$ cat config.mk
export PLATFORM = asap7
export DESIGN_NAME = hpdcache_demux_buf
export DESIGN_NICKNAME = d
export VERILOG_FILES = /design/src/rtl/hpdcache_demux_buf.sv
export SDC_FILE = /design/constraint.sdc
export NUM_CORES = 1
export LEC_CHECK = 0
export ABC_AREA = 1
export BUFFER_PORTS_ARGS = -buffer_cell BUFx2_ASAP7_75t_R
export CORE_UTILIZATION = 52
export CORNER = BC
export CTS_CLUSTER_SIZE = 40
export DETAILED_ROUTE_END_ITERATION = 10
export PLACE_DENSITY = 0.9
export SLEW_MARGIN = 20
export SYNTH_ARGS = -nofsm -noshare
export SYNTH_HDL_FRONTEND = slang
export SYNTH_SLANG_ARGS = --single-unit
$ cat constraint.sdc
# times in ps, capacitances in fF
create_clock -name clk_i -period 202 [get_ports clk_i]
set_input_delay 0 -clock clk_i [delete_from_list [all_inputs] [get_ports clk_i]]
set_output_delay 0 -clock clk_i [all_outputs]
set_load 5 [all_outputs]
$ cat src/rtl/hpdcache_demux_buf.sv
// hpdcache_demux_buf: steers one valid/ready request stream to one of NOUTPUT consumers
// through a registered output stage. Define HPDCACHE_DEMUX_SKID_EN to add a skid entry.
module hpdcache_demux_buf #(
   parameter int unsigned NOUTPUT     = 2,
   parameter int unsigned DATA_WIDTH  = 32,
   parameter int unsigned ONE_HOT_SEL = 0,
   localparam int unsigned IDX_WIDTH  = $clog2(NOUTPUT),
   localparam int unsigned SEL_WIDTH  = (ONE_HOT_SEL != 0) ? NOUTPUT : IDX_WIDTH
) (
   input  logic                  clk_i,
   input  logic                  rst_ni,
   input  logic                  valid_i,
   output logic                  ready_o,
   input  logic [SEL_WIDTH-1:0]  sel_i,
   input  logic [DATA_WIDTH-1:0] data_i,
   output logic [NOUTPUT-1:0]    valid_o,
   input  logic [NOUTPUT-1:0]    ready_i,
   output logic [DATA_WIDTH-1:0] data_o,
   output logic                  err_o
);

   logic                  in_legal;
   logic [IDX_WIDTH-1:0]  in_idx;
   logic                  accept;
   logic                  drain;

   logic                  main_valid_q;
   logic [IDX_WIDTH-1:0]  main_idx_q;
   logic [DATA_WIDTH-1:0] main_data_q;
   logic                  err_q;

`ifdef HPDCACHE_DEMUX_SKID_EN
   logic                  skid_valid_q;
   logic [IDX_WIDTH-1:0]  skid_idx_q;
   logic [DATA_WIDTH-1:0] skid_data_q;
`endif

   // Select decode: produce a port index plus a legality flag for either encoding
   generate
      if (ONE_HOT_SEL != 0) begin : g_onehot
         always_comb begin
            in_idx = '0;
            for (int k = 0; k < NOUTPUT; k++) begin
               if (sel_i[k]) begin
                  in_idx = IDX_WIDTH'(k);
               end
            end
         end
         assign in_legal = $onehot(sel_i);
      end else begin : g_binary
         assign in_idx = sel_i;
         if ((1 << IDX_WIDTH) == NOUTPUT) begin : g_full
            assign in_legal = 1'b1;
         end else begin : g_partial
            assign in_legal = (32'(sel_i) < 32'(NOUTPUT));
         end
      end
   endgenerate

   always_comb begin
      valid_o = '0;
      for (int k = 0; k < NOUTPUT; k++) begin
         valid_o[k] = main_valid_q && (main_idx_q == IDX_WIDTH'(k));
      end
   end

   // Only the port currently presented can drain the main stage
   assign drain   = |(valid_o & ready_i);
   assign data_o  = main_data_q;
   assign err_o   = err_q;

`ifdef HPDCACHE_DEMUX_SKID_EN
   assign ready_o = !skid_valid_q;
`else
   assign ready_o = !main_valid_q || drain;
`endif

   assign accept  = valid_i && ready_o;

   always_ff @(posedge clk_i or negedge rst_ni) begin
      if (!rst_ni) begin
         main_valid_q <= 1'b0;
         main_idx_q   <= '0;
         main_data_q  <= '0;
         err_q        <= 1'b0;
`ifdef HPDCACHE_DEMUX_SKID_EN
         skid_valid_q <= 1'b0;
         skid_idx_q   <= '0;
         skid_data_q  <= '0;
`endif
      end else begin
         err_q <= accept && !in_legal;
`ifdef HPDCACHE_DEMUX_SKID_EN
         // A full skid blocks input; it refills main the moment main drains
         if (skid_valid_q) begin
            if (drain) begin
               main_idx_q   <= skid_idx_q;
               main_data_q  <= skid_data_q;
               skid_valid_q <= 1'b0;
            end
         end else if (accept && in_legal) begin
            if (!main_valid_q || drain) begin
               main_valid_q <= 1'b1;
               main_idx_q   <= in_idx;
               main_data_q  <= data_i;
            end else begin
               skid_valid_q <= 1'b1;
               skid_idx_q   <= in_idx;
               skid_data_q  <= data_i;
            end
         end else if (drain) begin
            main_valid_q <= 1'b0;
         end
`else
         if (accept && in_legal) begin
            main_valid_q <= 1'b1;
            main_idx_q   <= in_idx;
            main_data_q  <= data_i;
         end else if (drain) begin
            main_valid_q <= 1'b0;
         end
`endif
      end
   end

endmodule

==> results of run 1 <==
synth_stat cells:
master        n  area [um^2]
BUFx5         1        0.117
NOR3x2        1        0.292
NOR2x2        2        0.292
NAND2x1      33         2.89
INVx1        36         1.57
BUFx12f       3        0.787
BUFx2         4        0.292
NOR2x1        1       0.0875
BUFx3         2        0.175
NAND3x1      34         5.45
TIEHIx1       1       0.0437
OAI21x1      33         3.85
DFFASRHQNx1  34         12.9
TIELOx1       1       0.0437
NAND2x2       3        0.437
NOR3x1        1        0.160
BUFx6f        5        0.729
INVx3         1       0.0729
registers in the layout, indices dropped and copies added, names as in the netlist:
register	cells
main_valid_q	1
data_o	32
main_idx_q	1
final cells by class:
| class | instances | area (um^2) | area share |
|---|---|---|---|
| multi-input cells | 108 | 13.5 | 0.314 |
| flip-flops and latches | 34 | 12.9 | 0.301 |
| repair buffers | 149 | 11.3 | 0.263 |
| inverters | 37 | 1.65 | 0.0384 |
| well taps | 54 | 1.57 | 0.0367 |
| tie cells | 35 | 1.53 | 0.0357 |
| clock buffers | 7 | 0.510 | 0.0119 |
worst register-to-register path: stages (launching register included):
cell and delay [ps]:
DFFASRHQNx1 61, BUFx3 23, NOR2x2 11, NAND2x2 10
NAND2x2 20, BUFx6f 25, OAI21x1 13, NAND2x1 12
cell families after synthesis:
family / count (synthesis) / synth area share
compound gates: 33 / 0.128
buf+inv: 52 / 0.124
other cells: 2 / 0.00290
flops: 34 / 0.427
simple gates: 75 / 0.318
path summary, 6_finish.rpt:
path	to	cells after the start
min reg2reg	data_o[10]$_DFFE_PN0P_	3
max in group asynchronous	data_o[21]$_DFFE_PN0P_	3
min	data_o[27]$_DFFE_PN0P_	3
max	ready_o	4
max reg2reg	data_o[11]$_DFFE_PN0P_	7
min in group clk_i	data_o[1]$_DFFE_PN0P_	5
placed cells by master (no fill, tap or decap):
master       count
BUFx2          148
BUFx6f           5
DFFASRHQNx1     34
TIELOx1          1
NAND3x1         34
NOR3x1           1
NAND2x1         33
NOR3x2           1
NAND2x2          3
NOR2x2           2
NOR2x1           1
INVx1           36
OAI21x1         33
BUFx3            3
INVx3            1
TIEHIx1         34
where the power goes:
group	switching [uW]	internal (uW)	leakage, uW
registers	24.9	301	0.00392
logic	347	182	0.0162
clock network	78.2	46.0	0.000304
metal layers:
| metal | wire length [um] | part of all wire | global-route usage | vias to the layer above |
|---|---|---|---|---|
| M1 | - | - | - | 913 |
| M2 | 185 | 0.29 | 0.173 | 1225 |
| M3 | 329 | 0.52 | 0.204 | 159 |
| M4 | 77 | 0.12 | 0.0438 | 43 |
| M5 | 40 | 0.063 | 0.0357 | 0 |
| M6 | 0 | 0 | 0 | 0 |
| M7 | 0 | 0 | 0 | - |
through the flow:
step                area, um^2  total power [uW]  utilization  hold WS, ps  setup slack [ps]
floorplan                 31.6               731            -        -16.9              33.8
global placement          37.2               820        0.674         18.5              27.3
detailed placement        37.2               826        0.674         18.9              22.9
CTS                       42.6               975        0.774        0.466              3.11
global route              42.9              1010        0.778        0.330              1.07
finish                    42.9               978        0.778       -0.415              8.03
repair_timing:
item / 4_1_cts / 5_1_grt
setup buffers: 0 / 2
setup endpoints to repair: 0 / 1
endpoints found under the hold margin: 67 / 1
gates resized for setup: 0 / 0
hold buffers: 68 / 1
==> results.yml, run 1 <==
status:
  status: "complete, but fails checks"
  violations: "hold timing"
critical_path:
  path_cells: "NOR3x1 -> NOR2x2 -> BUFx6f -> BUFx2"
  critical_path.startpoint: "main_valid_q$_DFFE_PN0P_"
  slowest_stage: "DFFASRHQNx1"
  cp_num_buf_inv: 2
  path_class: "register to primary output"
  critPathMaxFanout: 18
  cpLargestDelayFamily: "flip-flops"
  timing.rr.start: "main_idx_q$_DFFE_PN0P_"
  crit_path_start_kind: "register"
  arrival_ps: 194
  cp-end-kind: "primary output"
  ff2ff_setup_slack_ps: 15
  cp.required_ps: 202
  slowest_delay_ps: 68
route:
  vias: 2340
  drt_first_pass_iters: 3
  wirelength_um: 633
  drc: 0
  viasPerCell: 5.52
  drtIter0Drc: 22
  ant_nets: 0
  avgRoutedWirePerCell_um: 1.49
sta:
  rsz0062_at_grt: "false"
  period_minus_slack_ps: 194
  max_slew_margin: 0.580
  final-setup-viol-count: 0
  slew_violations: 0
  hold_viol: 2
  fin_setup_tns_ps: 0
  fmaxAchievable_ghz: 5.16
  timing.hold.ws_ps: -0.415
  finalCritPeriodShare: 0.960
  tightestPinTransition_ps: 134
  fin_worst_skew_ps: 2.42
synthesis:
  synth_cell_types: 18
  netlist_instances: 196
  ys.warnings.count: 1
  syn_area_um2: 30.2
  avgSynthCellArea_um2: 0.154
  ys_seq_area_frac: 0.427
  ys_ff_latch: 34
cells_and_area:
  fin_nets: 408
  layout-drive-gt1-share: 0.441
  fill_cells: 264
  antenna_cells: 0
  syn2layout_area_growth_pct: 42.1
  final-instance-count-excl-fill: 424
global_route:
  grt_pass1_wl_mm: 1.07
  grt_remaining_overflow: 0
  grt.total_usage: 0.0939
  first_global_vias: 2426
  grt_max_degree: 35
power:
  vdd_drop_max_mv: 5.28
  p_per_area_nw_per_um2: 22800
  p_leak_uw: 0.0204
flow_run:
  max-cap-violations: 0
clocking:
  cts_tree: "built"
  clockRootBuffer: "BUFx2"
  path_clk_slew_ps: 22
  cts_inserted_buffers: 5
  cts.htree.levels: 2
  clock_latency_ps: 36
  clock_path_buffers: 2
  cts.sinks: 34
die:
  io-pin-count: 74
  core_area_um2: 55.1
  rows: 27
  initial_core_util: 0.548
  fp.dieW_um: 9.62
  fp.dieH_um: 9.62
  dieArea_um2: 92.5
place:
  hpwl_um: 412
  post-place-cells: 346
  numPortBuffers: 72
  routabilityCongestion: 0.536
hold_path:
  hp-class: "input pin to async pin"
Note: power is estimated with default switching activity, not from simulation.
==> run 2, diff against run 1 <==
--- a/config.mk
+++ b/config.mk
@@ -7,11 +7,11 @@
 export LEC_CHECK = 0
 export ABC_AREA = 1
 export BUFFER_PORTS_ARGS = -buffer_cell BUFx2_ASAP7_75t_R
-export CORE_UTILIZATION = 52
+export CORE_UTILIZATION = 56
 export CORNER = BC
 export CTS_CLUSTER_SIZE = 40
 export DETAILED_ROUTE_END_ITERATION = 10
-export PLACE_DENSITY = 0.9
+export PLACE_DENSITY = 0.95
 export SLEW_MARGIN = 20
 export SYNTH_ARGS = -nofsm -noshare
 export SYNTH_HDL_FRONTEND = slang
==> constraint.sdc (replaced) <==
# times in ps, capacitances in fF
create_clock -name clk_i -period 230 [get_ports clk_i]
set_input_delay 0 -clock clk_i [delete_from_list [all_inputs] [get_ports clk_i]]
set_output_delay 0 -clock clk_i [all_outputs]
set_load 5 [all_outputs]
==> results.yml, run 2 (same netlist as run 1, synthesis figures left out) <==
sta:
  max_slew_margin: 0.548
  rsz0062_at_grt: "false"
  fin_setup_tns_ps: 0
  fin_worst_skew_ps: 2.98
  period_minus_slack_ps: 209
  finalCritPeriodShare: 0.910
  hold_viol: 0
  setup_slack_ps: 20.7
  slew_violations: 0
  timing.hold.ws_ps: 0.605
  final-setup-viol-count: 0
  tightestPinTransition_ps: 145
  fmaxAchievable_ghz: 4.78
global_route:
  grt_remaining_overflow: 0
  grt_pass1_wl_mm: 1.08
  first_global_vias: 2450
  grt.total_usage: 0.0970
  grt_max_degree: 35
clocking:
  cts_tree: "built"
  cts_setup_buffers: 0
  clock_path_buffers: 2
  path_clk_slew_ps: 23
  clockRootBuffer: "BUFx2"
  cts.sinks: 34
  cts.htree.levels: 2
  clock_latency_ps: 37
  cts_inserted_buffers: 5
place:
  routabilityCongestion: 0.527
  hpwl_um: 423
  place_ws_ps: 44.1
  place_area_um2: 36.9
  numPortBuffers: 72
cells_and_area:
  largest_reg_flops: 32
  fin_nets: 406
  fin_util: 0.836
  syn2layout_area_growth_pct: 41.8
  seqCellArea_um2: 12.9
  layout-drive-gt1-share: 0.439
  design_area_um2: 42.8
  antenna_cells: 0
  multi_input_area_um2: 13.5
  mostFrequentLayoutCell: "BUFx2"
  fill_cells: 226
  mostFrequentLayoutCells: "BUFx2 (147), INVx1 (36), NAND3x1 (34), DFFASRHQNx1 (34), TIEHIx1 (34)"
status:
  status: "finished clean"
critical_path:
  r2r_end: "data_o[27]$_DFFE_PN0P_"
  ff2ff_setup_slack_ps: 37
  critPathMaxFanout: 16
  crit_end: "ready_o"
  timing.rr.start: "main_valid_q$_DFFE_PN0P_"
  cp-end-kind: "primary output"
  critical_path.startpoint: "main_idx_q$_DFFE_PN0P_"
  rr_worst_depth: 6
  cp.required_ps: 230
  crit_path_start_kind: "register"
  arrival_ps: 209
  path_class: "register to primary output"
route:
  viasPerCell: 5.57
  avgRoutedWirePerCell_um: 1.56
  drtIter0Drc: 24
  m4RoutedLength_um: 65
  vias: 2346
  wl_m2_um: 188
  ant_nets: 0
  route.m3.wl_um: 360
  drt_first_pass_iters: 4
  drc: 0
  wirelength_um: 657
hold_path:
  hp-class: "input pin to async pin"
die:
  core_area_um2: 51.2
  fp.dieH_um: 9.34
  io-pin-count: 74
  rows: 26
  dieArea_um2: 87.3
  fp.dieW_um: 9.34
  initial_core_util: 0.590
power:
  p_leak_uw: 0.0204
  p_per_area_nw_per_um2: 21000
  vdd_drop_max_mv: 5.19
flow_run:
  max-cap-violations: 0
run 2: worst max-delay path, cell delays in order, from the launching register on:
cell	delay, ps
DFFASRHQNx1	65
INVx3	19
NOR3x2	13
NOR2x2	10
BUFx3	31
BUFx2	29
run 2: repair_timing:
item                                   CTS  global route
gates resized for setup                  0             0
hold buffers                            68             1
endpoints found under the hold margin   67             1
run 2: metrics by stage:
step	instances	power (uW)
after CTS	420	899
after detailed placement	344	722
final	421	901
after floorplan	229	642
after global placement	344	716
after global routing	421	928
run 2: worst min path at each step:
stage / to / from / cells after the start
finish: data_o[30]$_DFFE_PN0P_ / rst_ni / 3
global route: data_o[17]$_DFFE_PN0P_ / data_i[17] / 5
CTS: data_o[18]$_DFFE_PN0P_ / data_i[18] / 5
detailed placement: data_o[18]$_DFFE_PN0P_ / data_i[18] / 3
global placement: data_o[17]$_DFFE_PN0P_ / data_i[17] / 3
floorplan: data_o[0]$_DFFE_PN0P_ / rst_ni / 0
run 2: final cells by class:
type,count,area share
Clock buffer,8,0.0198
Tie cell,35,0.0358
Timing Repair Buffer,147,0.255
Inverter,37,0.0385
Sequential cell,34,0.301
Tap cell,52,0.0354
Multi-Input combinational cell,108,0.314
run 2: routing by layer:
metal | global-route usage | part of all wire
M7 | 0 | 0
M6 | 0 | 0
M5 | 0.0421 | 0.065
M4 | 0.0389 | 0.099
M3 | 0.219 | 0.55
M2 | 0.171 | 0.29
run 2: where the power goes:
part | leakage (uW) | switching [uW] | internal, uW
clock | 0.000641 | 74.5 | 83.5
combinational | 0.0158 | 303 | 153
sequential | 0.00392 | 23.0 | 264
total | 0.0204 | 400 | 501
==> run 3, diff against run 2 <==
--- a/config.mk
+++ b/config.mk
@@ -7,6 +7,7 @@
 export LEC_CHECK = 0
 export ABC_AREA = 1
 export BUFFER_PORTS_ARGS = -buffer_cell BUFx2_ASAP7_75t_R
+export CORE_MARGIN = 1.5
 export CORE_UTILIZATION = 56
 export CORNER = BC
 export CTS_CLUSTER_SIZE = 40
==> results.yml, run 3 (same netlist as run 1, synthesis figures left out) <==
die:
  dieArea_um2: 107
  core_area_um2: 51.2
  rows: 26
  fp.dieH_um: 10.3
  fp.dieW_um: 10.3
  io-pin-count: 74
  initial_core_util: 0.590
sta:
  final-setup-viol-count: 0
  fmaxAchievable_ghz: 4.71
  period_minus_slack_ps: 212
  tightestPinTransition_ps: 125
  timing.hold.ws_ps: -1.22
  finalCritPeriodShare: 0.923
  fin_worst_skew_ps: 2.44
  slew_violations: 0
  fin_setup_tns_ps: 0
  max_slew_margin: 0.609
  rsz0062_at_grt: "false"
  hold_viol: 2
clocking:
  cts.sinks: 34
  cts.htree.levels: 2
  ctsHoldBuffers: 75
  clock_latency_ps: 36
  path_clk_slew_ps: 24
  cts_setup_buffers: 0
  cts_inserted_buffers: 5
  cts_resized: 0
  cts_tree: "built"
  clockRootBuffer: "BUFx2"
  clock_path_buffers: 2
critical_path:
  timing.rr.start: "main_idx_q$_DFFE_PN0P_"
  path_cells: "INVx3 -> NOR3x2 -> NOR2x2 -> BUFx6f -> BUFx2"
  path_class: "register to primary output"
  arrival_ps: 212
  ff2ff_setup_slack_ps: 33
  crit_path_start_kind: "register"
  slowest_stage: "DFFASRHQNx1"
  cp-end-kind: "primary output"
  slowest_delay_ps: 64
  cp.required_ps: 230
  r2r_end: "data_o[27]$_DFFE_PN0P_"
  critPathMaxFanout: 15
  crit_end: "ready_o"
  critical_path.startpoint: "main_idx_q$_DFFE_PN0P_"
  rr_worst_depth: 7
place:
  post-place-cells: 344
  numPortBuffers: 72
  routabilityCongestion: 0.510
  hpwl_um: 457
power:
  p_per_area_nw_per_um2: 20900
  p_leak_uw: 0.0210
  internal-power_uw: 505
  switching_share: 0.446
  p_sw_uw: 406
  combPwrFrac: 0.512
  clkPwrFrac: 0.173
  p_seq_frac: 0.315
  vdd_drop_max_mv: 5.43
cells_and_area:
  largest_reg_flops: 32
  mostFrequentLayoutCell: "BUFx2"
  fin_util: 0.851
  mostFrequentLayoutCells: "BUFx2 (157), INVx1 (36), NAND3x1 (34), DFFASRHQNx1 (34), TIEHIx1 (34)"
  syn2layout_area_growth_pct: 44.2
  final-instance-count-excl-fill: 431
  fill_cells: 207
  layout-drive-gt1-share: 0.454
  fin_nets: 416
  antenna_cells: 0
route:
  drtIter0Drc: 45
  avgRoutedWirePerCell_um: 1.67
  route.m3.wl_um: 376
  vias: 2455
  viasPerCell: 5.70
  drt_first_pass_iters: 4
  drc: 0
  wirelength_um: 721
  m4RoutedLength_um: 79
  wl_m2_um: 228
  ant_nets: 0
global_route:
  grt_remaining_overflow: 0
  grt.total_usage: 0.0830
  grt_pass1_wl_mm: 1.17
  first_global_vias: 2441
  grt_max_degree: 35
status:
  status: "complete, but fails checks"
  violations: "hold timing"
hold_path:
  hp-class: "input pin to async pin"
flow_run:
  max-cap-violations: 0
==> run 3: cell types whose count changed in the layout (fill, tap and decap cells not counted), sizes merged <==
cell  previous run  this run
BUF            155       165
==> run 3: area by class of cell <==
cell class	instances	area, um^2	area share
well taps	52	1.52	0.0348
repair buffers	157	11.6	0.268
inverters	37	1.65	0.0378
multi-input cells	108	13.5	0.309
flip-flops and latches	34	12.9	0.296
clock buffers	8	0.846	0.0194
tie cells	35	1.53	0.0352
==> run 3: per-stage QoR <==
step / worst slack, ps / instance area, um^2 / power [uW]
floorplan: 61.8 / 31.6 / 642
global placement: 51.1 / 36.9 / 717
detailed placement: 49.0 / 36.9 / 723
CTS: 17.9 / 43.2 / 907
global route: 10.3 / 43.5 / 939
finish: 17.7 / 43.5 / 911
==> run 3: how the worst min path moves through the flow <==
stage,start,depth (start not counted),end,slack (ps)
global route,data_i[0],5,data_o[0]$_DFFE_PN0P_,-0.05
floorplan,rst_ni,0,data_o[0]$_DFFE_PN0P_,-17
detailed placement,data_i[27],3,data_o[27]$_DFFE_PN0P_,19
finish,rst_ni,3,data_o[28]$_DFFE_PN0P_,-1
global placement,data_i[5],3,data_o[5]$_DFFE_PN0P_,18
CTS,data_i[25],5,data_o[25]$_DFFE_PN0P_,0.0005
==> run 3: power groups by stage <==
| stage | logic (uW) | registers (uW) | clock network (uW) |
|---|---|---|---|
| after floorplan | 354 | 288 | 0 |
| after global placement | 425 | 292 | 0 |
| after detailed placement | 430 | 293 | 0 |
| after CTS | 462 | 287 | 158 |
| after global routing | 485 | 289 | 164 |
| final | 466 | 287 | 158 |
==> run 3: critical path, delay by kind of cell (launching register included) <==
| family | cells | cell delay [ps] |
|---|---|---|
| buf+inv | 3 | 70 |
| simple gates | 2 | 36 |
| flops | 1 | 64 |
==> run 3: per-layer routing <==
| layer | share of wire | vias up | track usage |
|---|---|---|---|
| M7 | 0 | - | 0 |
| M6 | 0 | 0 | 0 |
| M5 | 0.051 | 0 | 0.0296 |
| M4 | 0.11 | 45 | 0.0279 |
| M3 | 0.52 | 177 | 0.175 |
| M2 | 0.32 | 1303 | 0.170 |
| M1 | - | 930 | - |
